File: src/rtl/mem_port_arbiter_pkg.sv
// Shared types and encodings for the memory-port arbiter.
package mem_arb_pkg;

  typedef enum logic [1:0] {
    IDLE = 2'd0,
    BUSY = 2'd1,
    DONE = 2'd2
  } state_t;

  // Requester index / owner encoding (also the bit position in 2-wide masks)
  localparam logic OWN_IF = 1'b0;
  localparam logic OWN_DM = 1'b1;

  localparam logic [1:0] SZ_BYTE = 2'b00;
  localparam logic [1:0] SZ_HALF = 2'b01;
  localparam logic [1:0] SZ_WORD = 2'b10;

  localparam int NUM_REQ = 2;

  // One-hot mask for an owner, bit 0 = fetch, bit 1 = data
  function automatic logic [NUM_REQ-1:0] own_mask(input logic own);
    return own ? 2'b10 : 2'b01;
  endfunction

endpackage

File: src/rtl/mem_port_arbiter_if.sv
// Requester and memory-side signals of the shared memory port.
// slave  : arbiter view
// master : environment view (requesters + memory)
interface mem_port_arbiter_if #(
  parameter int ADDR_W = 32,
  parameter int DATA_W = 32
);
  logic              if_req,    dm_req;
  logic              if_rw,     dm_rw;
  logic [1:0]        if_size,   dm_size;
  logic [ADDR_W-1:0] if_addr,   dm_addr;
  logic [DATA_W-1:0] if_wdata,  dm_wdata;
  logic              if_grant,  dm_grant;
  logic              if_done,   dm_done;
  logic              if_err,    dm_err;
  logic [DATA_W-1:0] rdata;
  logic              memEnable;
  logic              RW;
  logic [1:0]        mem_size;
  logic [ADDR_W-1:0] mem_addr;
  logic [DATA_W-1:0] mem_wdata;
  logic              MOC;
  logic [DATA_W-1:0] mem_rdata;

  modport slave (
    input  if_req, dm_req, if_rw, dm_rw, if_size, dm_size,
           if_addr, dm_addr, if_wdata, dm_wdata, MOC, mem_rdata,
    output if_grant, dm_grant, if_done, dm_done, if_err, dm_err,
           rdata, memEnable, RW, mem_size, mem_addr, mem_wdata
  );

  modport master (
    output if_req, dm_req, if_rw, dm_rw, if_size, dm_size,
           if_addr, dm_addr, if_wdata, dm_wdata, MOC, mem_rdata,
    input  if_grant, dm_grant, if_done, dm_done, if_err, dm_err,
           rdata, memEnable, RW, mem_size, mem_addr, mem_wdata
  );
endinterface

File: src/rtl/mem_port_arbiter_rr_picker.sv
// Combinational 2-way round-robin pick. excl masks out the current owner
// while in DONE so the other requester gets the back-to-back slot.
import mem_arb_pkg::*;

module mem_arb_rr_picker (
  input  logic [NUM_REQ-1:0] req,
  input  logic               last_own,
  input  logic [NUM_REQ-1:0] excl,
  output logic               valid,
  output logic               winner
);
  logic [NUM_REQ-1:0] eff;

  // Tie goes to whoever was not granted last; a lone request always wins
  always_comb begin
    eff    = req & ~excl;
    valid  = |eff;
    winner = (&eff) ? ~last_own : eff[OWN_DM];
  end
endmodule

File: src/rtl/mem_port_arbiter.sv
// Round-robin sequencer for the single memEnable/RW/MOC memory port shared
// by instruction fetch and data load/store.
// Optional watchdog: define MEM_ARB_TIMEOUT_EN to abort transfers that see
// no MOC within TIMEOUT BUSY cycles (done + err, read data forced to 0).
import mem_arb_pkg::*;

module mem_port_arbiter #(
  parameter int ADDR_W  = 32,
  parameter int DATA_W  = 32,
  parameter int TIMEOUT = 15
) (
  input logic               clk,
  input logic               reset,
  mem_port_arbiter_if.slave bus
);
  state_t                           state;
  logic                             owner;
  logic                             last_own;
  logic                             mem_en;
  logic                             rw_q;
  logic [1:0]                       size_q;
  logic [ADDR_W-1:0]                addr_q;
  logic [DATA_W-1:0]                wdata_q;
  logic [DATA_W-1:0]                rdata_q;
  logic [NUM_REQ-1:0]               grant_q;
  logic [NUM_REQ-1:0]               done_q;

  logic [NUM_REQ-1:0]               req;
  logic [NUM_REQ-1:0]               req_rw;
  logic [NUM_REQ-1:0][1:0]          req_size;
  logic [NUM_REQ-1:0][ADDR_W-1:0]   req_addr;
  logic [NUM_REQ-1:0][DATA_W-1:0]   req_wdata;
  logic [NUM_REQ-1:0]               excl;
  logic                             pick_vld;
  logic                             pick_win;

`ifdef MEM_ARB_TIMEOUT_EN
  localparam int CW = $clog2(TIMEOUT + 1);
  logic [CW-1:0]                    cnt;
  logic [NUM_REQ-1:0]               err_q;
`endif

  // Pack requester fields so the winner can be selected by index
  always_comb begin
    req       = {bus.dm_req,   bus.if_req};
    req_rw    = {bus.dm_rw,    bus.if_rw};
    req_size  = {bus.dm_size,  bus.if_size};
    req_addr  = {bus.dm_addr,  bus.if_addr};
    req_wdata = {bus.dm_wdata, bus.if_wdata};
    excl      = (state == DONE) ? own_mask(owner) : '0;
  end

  mem_arb_rr_picker u_pick (
    .req      (req),
    .last_own (last_own),
    .excl     (excl),
    .valid    (pick_vld),
    .winner   (pick_win)
  );

  // Port sequencer: IDLE -> BUSY (strobe until MOC) -> DONE (pulse) -> next
  always_ff @(posedge clk) begin
    if (!reset) begin
      state    <= IDLE;
      owner    <= OWN_IF;
      last_own <= OWN_DM;
      mem_en   <= 1'b0;
      rw_q     <= 1'b0;
      size_q   <= '0;
      addr_q   <= '0;
      wdata_q  <= '0;
      rdata_q  <= '0;
      grant_q  <= '0;
      done_q   <= '0;
`ifdef MEM_ARB_TIMEOUT_EN
      cnt      <= '0;
      err_q    <= '0;
`endif
    end else begin
      done_q <= '0;
`ifdef MEM_ARB_TIMEOUT_EN
      err_q  <= '0;
`endif
      case (state)
        IDLE, DONE: begin
          if (pick_vld) begin
            state    <= BUSY;
            owner    <= pick_win;
            last_own <= pick_win;
            mem_en   <= 1'b1;
            rw_q     <= req_rw[pick_win];
            size_q   <= req_size[pick_win];
            addr_q   <= req_addr[pick_win];
            wdata_q  <= req_wdata[pick_win];
            grant_q  <= own_mask(pick_win);
`ifdef MEM_ARB_TIMEOUT_EN
            cnt      <= '0;
`endif
          end else begin
            state   <= IDLE;
            grant_q <= '0;
          end
        end
        BUSY: begin
          if (bus.MOC) begin
            state  <= DONE;
            mem_en <= 1'b0;
            done_q <= own_mask(owner);
            if (!rw_q) rdata_q <= bus.mem_rdata;
          end
`ifdef MEM_ARB_TIMEOUT_EN
          // cnt holds completed MOC-less BUSY cycles; abort after TIMEOUT of them
          else if (cnt == CW'(TIMEOUT - 1)) begin
            state  <= DONE;
            mem_en <= 1'b0;
            done_q <= own_mask(owner);
            err_q  <= own_mask(owner);
            if (!rw_q) rdata_q <= '0;
          end else begin
            cnt <= cnt + 1'b1;
          end
`endif
        end
        default: state <= IDLE;
      endcase
    end
  end

  assign bus.memEnable = mem_en;
  assign bus.RW        = rw_q;
  assign bus.mem_size  = size_q;
  assign bus.mem_addr  = addr_q;
  assign bus.mem_wdata = wdata_q;
  assign bus.rdata     = rdata_q;
  assign bus.if_grant  = grant_q[OWN_IF];
  assign bus.dm_grant  = grant_q[OWN_DM];
  assign bus.if_done   = done_q[OWN_IF];
  assign bus.dm_done   = done_q[OWN_DM];
`ifdef MEM_ARB_TIMEOUT_EN
  assign bus.if_err    = err_q[OWN_IF];
  assign bus.dm_err    = err_q[OWN_DM];
`else
  assign bus.if_err    = 1'b0;
  assign bus.dm_err    = 1'b0;
`endif

endmodule

File: src/flat_wrapper.sv
// flat-port wrapper written by rule: the top's interface ports become plain ports
module mem_port_arbiter_flat 
#(
  parameter int ADDR_W  = 32,
  parameter int DATA_W  = 32,
  parameter int TIMEOUT = 15
)
  (clk, reset, bus_if_req, bus_dm_req, bus_if_rw, bus_dm_rw, bus_if_size, bus_dm_size, bus_if_addr, bus_dm_addr, bus_if_wdata, bus_dm_wdata, bus_MOC, bus_mem_rdata, bus_if_grant, bus_dm_grant, bus_if_done, bus_dm_done, bus_if_err, bus_dm_err, bus_rdata, bus_memEnable, bus_RW, bus_mem_size, bus_mem_addr, bus_mem_wdata);
  mem_port_arbiter_if #(.ADDR_W(ADDR_W), .DATA_W(DATA_W)) bus_i ();
  input logic clk;
  input logic reset;
  input wire logic [$bits(bus_i.if_req)-1:0] bus_if_req;
  input wire logic [$bits(bus_i.dm_req)-1:0] bus_dm_req;
  input wire logic [$bits(bus_i.if_rw)-1:0] bus_if_rw;
  input wire logic [$bits(bus_i.dm_rw)-1:0] bus_dm_rw;
  input wire logic [$bits(bus_i.if_size)-1:0] bus_if_size;
  input wire logic [$bits(bus_i.dm_size)-1:0] bus_dm_size;
  input wire logic [$bits(bus_i.if_addr)-1:0] bus_if_addr;
  input wire logic [$bits(bus_i.dm_addr)-1:0] bus_dm_addr;
  input wire logic [$bits(bus_i.if_wdata)-1:0] bus_if_wdata;
  input wire logic [$bits(bus_i.dm_wdata)-1:0] bus_dm_wdata;
  input wire logic [$bits(bus_i.MOC)-1:0] bus_MOC;
  input wire logic [$bits(bus_i.mem_rdata)-1:0] bus_mem_rdata;
  output wire logic [$bits(bus_i.if_grant)-1:0] bus_if_grant;
  output wire logic [$bits(bus_i.dm_grant)-1:0] bus_dm_grant;
  output wire logic [$bits(bus_i.if_done)-1:0] bus_if_done;
  output wire logic [$bits(bus_i.dm_done)-1:0] bus_dm_done;
  output wire logic [$bits(bus_i.if_err)-1:0] bus_if_err;
  output wire logic [$bits(bus_i.dm_err)-1:0] bus_dm_err;
  output wire logic [$bits(bus_i.rdata)-1:0] bus_rdata;
  output wire logic [$bits(bus_i.memEnable)-1:0] bus_memEnable;
  output wire logic [$bits(bus_i.RW)-1:0] bus_RW;
  output wire logic [$bits(bus_i.mem_size)-1:0] bus_mem_size;
  output wire logic [$bits(bus_i.mem_addr)-1:0] bus_mem_addr;
  output wire logic [$bits(bus_i.mem_wdata)-1:0] bus_mem_wdata;
  assign bus_i.if_req = bus_if_req;
  assign bus_i.dm_req = bus_dm_req;
  assign bus_i.if_rw = bus_if_rw;
  assign bus_i.dm_rw = bus_dm_rw;
  assign bus_i.if_size = bus_if_size;
  assign bus_i.dm_size = bus_dm_size;
  assign bus_i.if_addr = bus_if_addr;
  assign bus_i.dm_addr = bus_dm_addr;
  assign bus_i.if_wdata = bus_if_wdata;
  assign bus_i.dm_wdata = bus_dm_wdata;
  assign bus_i.MOC = bus_MOC;
  assign bus_i.mem_rdata = bus_mem_rdata;
  assign bus_if_grant = bus_i.if_grant;
  assign bus_dm_grant = bus_i.dm_grant;
  assign bus_if_done = bus_i.if_done;
  assign bus_dm_done = bus_i.dm_done;
  assign bus_if_err = bus_i.if_err;
  assign bus_dm_err = bus_i.dm_err;
  assign bus_rdata = bus_i.rdata;
  assign bus_memEnable = bus_i.memEnable;
  assign bus_RW = bus_i.RW;
  assign bus_mem_size = bus_i.mem_size;
  assign bus_mem_addr = bus_i.mem_addr;
  assign bus_mem_wdata = bus_i.mem_wdata;
  mem_port_arbiter #(.ADDR_W(ADDR_W), .DATA_W(DATA_W), .TIMEOUT(TIMEOUT)) u_core (.clk(clk), .reset(reset), .bus(bus_i));
endmodule
File: config.mk
export PLATFORM = ihp-sg13g2
export DESIGN_NAME = mem_port_arbiter_flat
export DESIGN_NICKNAME = d
export VERILOG_FILES = /design/src/rtl/mem_port_arbiter_pkg.sv /design/src/rtl/mem_port_arbiter_if.sv /design/src/rtl/mem_port_arbiter_rr_picker.sv /design/src/rtl/mem_port_arbiter.sv /design/src/flat_wrapper.sv
export SDC_FILE = /design/constraint.sdc
export NUM_CORES = 1
export LEC_CHECK = 0
export BUFFER_PORTS_ARGS = -buffer_cell sg13g2_buf_4
export CAP_MARGIN = 20
export CORE_ASPECT_RATIO = 1.25
export CORE_MARGIN = 20
export CORE_UTILIZATION = 44
export CTS_BUF_LIST = sg13g2_buf_8
export CTS_CLUSTER_SIZE = 4
export DETAILED_ROUTE_END_ITERATION = 7
export PLACE_DENSITY_LB_ADDON = 0.2
export SLEW_MARGIN = 20
export SYNTH_ARGS = -nofsm -noshare
export SYNTH_HDL_FRONTEND = slang
export SYNTH_HIERARCHICAL = 1
export SYNTH_SLANG_ARGS = --single-unit
File: constraint.sdc
create_clock -name clk -period 1.2 [get_ports clk]
set_clock_uncertainty 0.05 [all_clocks]
set_input_delay 0.06 -clock clk [delete_from_list [all_inputs] [get_ports clk]]
set_output_delay 0.06 -clock clk [all_outputs]
set_load 0.01 [all_outputs]
==> flow_metrics.env <==
export IMPL_run_status="finished with violations"
export IMPL_violations="max-fanout violations, negative setup slack"
export IMPL_critical_path_class="flip-flop to flip-flop"
export IMPL_total_power_mw=9.19
export IMPL_synth_seq_area_share_pct=54.6
export IMPL_synth_top_cells_by_area="dfrbpq_1, a21oi_1, nor2b_1"
export IMPL_tritoncts_num_sinks=108
export IMPL_initialDrtViolationCount=296
export IMPL_power_sequential_fraction_pct=58.4
export IMPL_placed_cells_incl_taps=993
export IMPL_portBuffers=274
export IMPL_place_area_um2=15100
export IMPL_die_height_um=206
export IMPL_synth_seq_cells=108
export IMPL_global_route_overflow_total=0
export IMPL_start_util_pct=45.0
export IMPL_area_growth_pct=74.3
export IMPL_yosys_area_top_type="dfrbpq_1"
export IMPL_yosys_warnings=5
export IMPL_number_of_diodes_added_for_antenna_fixing=0
export IMPL_highest_achievable_clock_rate_mhz=779
export IMPL_internal_power_mw=7.46
export IMPL_worst_setup_path_start_kind="flip-flop"
export IMPL_core_um2=21500
export IMPL_timing_critical_path_fanout_max=7
export IMPL_synthesis_area_per_instance_um2=17.4
export IMPL_first_pass_detailed_route_iteration_total=5
export IMPL_unrepaired_setup_endpoints_after_global_routing="true"
export IMPL_hold_worst_slack_ns=0.0126
export IMPL_power_ir_vdd_worst_mv=44.8
export IMPL_synthesis_area_um2=9680
export IMPL_worstPathArrival_ns=1.33
export IMPL_die_width_um=173
export IMPL_maximum_number_of_pins_on_one_net_before_global_route_repair=17
export IMPL_first_global_vias=5523
export IMPL_floorplan_tapcells=0
export IMPL_clockRootBuffer="buf_8"
export IMPL_cts_inserted_buffers=17
export IMPL_timing_final_setup_violations=15
export IMPL_fillers=860
export IMPL_h_tree_depth=4
export IMPL_synth_most_common_cell="a21oi_1"
export IMPL_io_pins=277
export IMPL_design_die_area_um2=35500
export IMPL_timing_final_max_slew_violations=0
export IMPL_p_sw_share_pct=18.8
export IMPL_grt_total_usage_pct=10.1
export IMPL_worst_hold_path_num_cells=3
export IMPL_max_cap_violations=0
export IMPL_final_weighted_congestion_in_routability_driven_placement=0.617
export IMPL_leakage_nw=473
export IMPL_worstSetupEndpointType="flip-flop"
export IMPL_routed_wirelength_mm=28.0
export IMPL_cp_data_required_time_ns=1.24
export IMPL_nNetsFinal=1235
export IMPL_route_detailed_wl_per_inst_um=26.2
export IMPL_placement_rows=43
export IMPL_hold_viol=0
export IMPL_gate_power_share_pct=20.9
export IMPL_timing_hold_worst_class="input port to flip-flop"
export IMPL_r2r_cells=10
export IMPL_maxSlewHeadroom_pct=93.1
export IMPL_grt_antenna_before_repair=0
export IMPL_crit_path_cell_trace="inv_2 > and3_1 > nand2b_2 > nand2b_1 > nor2b_2 > buf_8 > buf_16 > buf_4 > o21ai_1 > a21oi_1"
export IMPL_synth_lib_cells_used_distinct=23
export IMPL_route_vias_total=5467
export IMPL_cts_tree="done"
export IMPL_clock_power_share_pct=20.7
export IMPL_worst_slew_pin_transition_ns=0.173
export IMPL_path_clk_slew_ns=0.03
export IMPL_synth_top_cells_by_count="a21oi_1, dfrbpq_1, nor2b_1, o21ai_1, and2_1"
export IMPL_finalWorstPathRequiredPeriod_ns=1.28
export IMPL_pins_over_their_fanout_limit=1
export IMPL_synth_top_cell_area_share_pct=54.6
export IMPL_post_place_ws_ns=-0.0816
export IMPL_synth_top_flop_cell="dfrbpq_1"
export IMPL_critical_path_top_delay_family="simple AND/OR/NAND/NOR gates"
export IMPL_crit_buf_inv=4
export IMPL_crit_path_max_incr_delay_ns=0.21
export IMPL_finish_cell_count_without_fillers=1066
export IMPL_drc_violations_left=0
export IMPL_powerDensity_nw_per_um2=544
export IMPL_timing_final_crit_share_pct=107
export IMPL_critical_path_slowest_cell="dfrbpq_2"
export IMPL_dp_hpwl_mm=22.3
export IMPL_insertion_delay_ns=0.23
export IMPL_drtAntennaViolNets=0
export IMPL_post_route_cells_drive_above_1_share_pct=35.3
export IMPL_power_net_switching_mw=1.73
export IMPL_final_standard_cell_area_without_fillers_um2=16900
export IMPL_wire_length_of_the_first_global_routing_pass_mm=39.9
export IMPL_cts_root_to_sink_buffers=2
export IMPL_final_critical_path_setup_slack_ns=-0.0835
export IMPL_route_detailed_vias_per_inst=5.13
export IMPL_critical_path_cell_count=10
export IMPL_synthCells=558
cell usage in the layout, fill, tap and decap left out:
| cell type | instances |
|---|---|
| a21oi_1 | 127 |
| a21oi_2 | 13 |
| a22oi_1 | 1 |
| and2_1 | 65 |
| and3_1 | 1 |
| buf_1 | 53 |
| buf_16 | 13 |
| buf_2 | 22 |
| buf_4 | 280 |
| buf_8 | 35 |
| dfrbpq_1 | 105 |
| dfrbpq_2 | 3 |
| dlygate4sd3_1 | 44 |
| inv_1 | 7 |
| inv_2 | 1 |
| mux2_1 | 30 |
| mux2_2 | 2 |
| nand2_1 | 4 |
| nand2b_1 | 2 |
| nand2b_2 | 1 |
| nand3b_1 | 1 |
| nor2_1 | 4 |
| nor2_2 | 1 |
| nor2b_1 | 66 |
| nor2b_2 | 4 |
| nor3_1 | 1 |
| nor3_2 | 1 |
| o21ai_1 | 69 |
| tiehi | 108 |
| tielo | 2 |
cell families (layout without fill, tap and decap cells):
kind of cell | Yosys count | in the layout | synth area share (%)
flops | 108 | 108 | 54.6
compound gates | 210 | 210 | 19.7
buf+inv | 55 | 455 | 5.34
other cells | 2 | 110 | 0.150
simple gates | 151 | 151 | 14.1
mux | 32 | 32 | 6.03
metal layers:
metal | wire length [µm] | global-route usage [%]
Metal2 | 15700 | 27.1
Metal3 | 11200 | 14.5
Metal4 | 1150 | 0.189
Metal5 | 0 | 0
timing repair:
action	CTS	global route
pin swaps	1	6
cloned	0	0
resized for setup	24	45
hold buffers	29	15
endpoints found under the setup margin	61	90
endpoints found under the hold margin	29	15
setup buffers	2	7
sequential cells by signal (all words and copies together) (netlist names), 2 cells and up:
name,count
u_core/grant_q,2
u_core/bus.mem_size,2
u_core/bus.mem_wdata,32
u_core/bus.rdata,32
u_core/bus.mem_addr,32
u_core/done_q,2
u_core/state,2
power groups by stage:
stage                     Sequential, mW  Clock, mW  Combinational (mW)
after floorplan                     5.44          0               0.591
after global placement              5.40          0                1.58
after detailed placement            5.41          0                1.62
after CTS                           5.37       1.94                1.74
after global routing                5.39       2.07                2.06
final                               5.37       1.90                1.92
cell type report:
| cell class | count | area (µm²) | share of cell area (%) |
|---|---|---|---|
| timing repair buffer | 430 | 6380 | 37.8 |
| sequential | 108 | 5300 | 31.4 |
| multi-input combinational | 393 | 3950 | 23.4 |
| tie | 110 | 798 | 4.73 |
| clock buffer | 17 | 401 | 2.38 |
| inverter | 4 | 23.6 | 0.140 |
| clock inverter | 4 | 21.8 | 0.129 |
final timing paths:
path | slack [ns] | endpoint | start
max | -0.08 | u_core/bus.mem_addr[0] | u_core/state[0]
min | 0.01 | u_core/bus.mem_addr[13] | bus_dm_addr[13]
max reg2reg | -0.08 | u_core/bus.mem_addr[0] | u_core/state[0]
min reg2reg | 0.26 | u_core/grant_q[1] | u_core/grant_q[1]
through the flow:
step | setup TNS [ns] | util [%]
3_3_place_gp | -0.0271 | 70.3
4_1_cts | -0.292 | 75.2
5_1_grt | -3.84 | 78.4
6_report | -0.292 | 78.4
3_5_place_dp | -1.58 | 70.3
2_1_floorplan | 0 | -
worst register-to-register path, stage by stage, from the launching register on:
cell and delay, ns:
dfrbpq_2 0.21, inv_2 0.03, and3_1 0.07, nand2b_2 0.11
nand2b_1 0.06, nor2b_2 0.12, buf_8 0.11, buf_16 0.09
buf_4 0.10, o21ai_1 0.09, a21oi_1 0.11
Power figures use the tool's default switching activity.
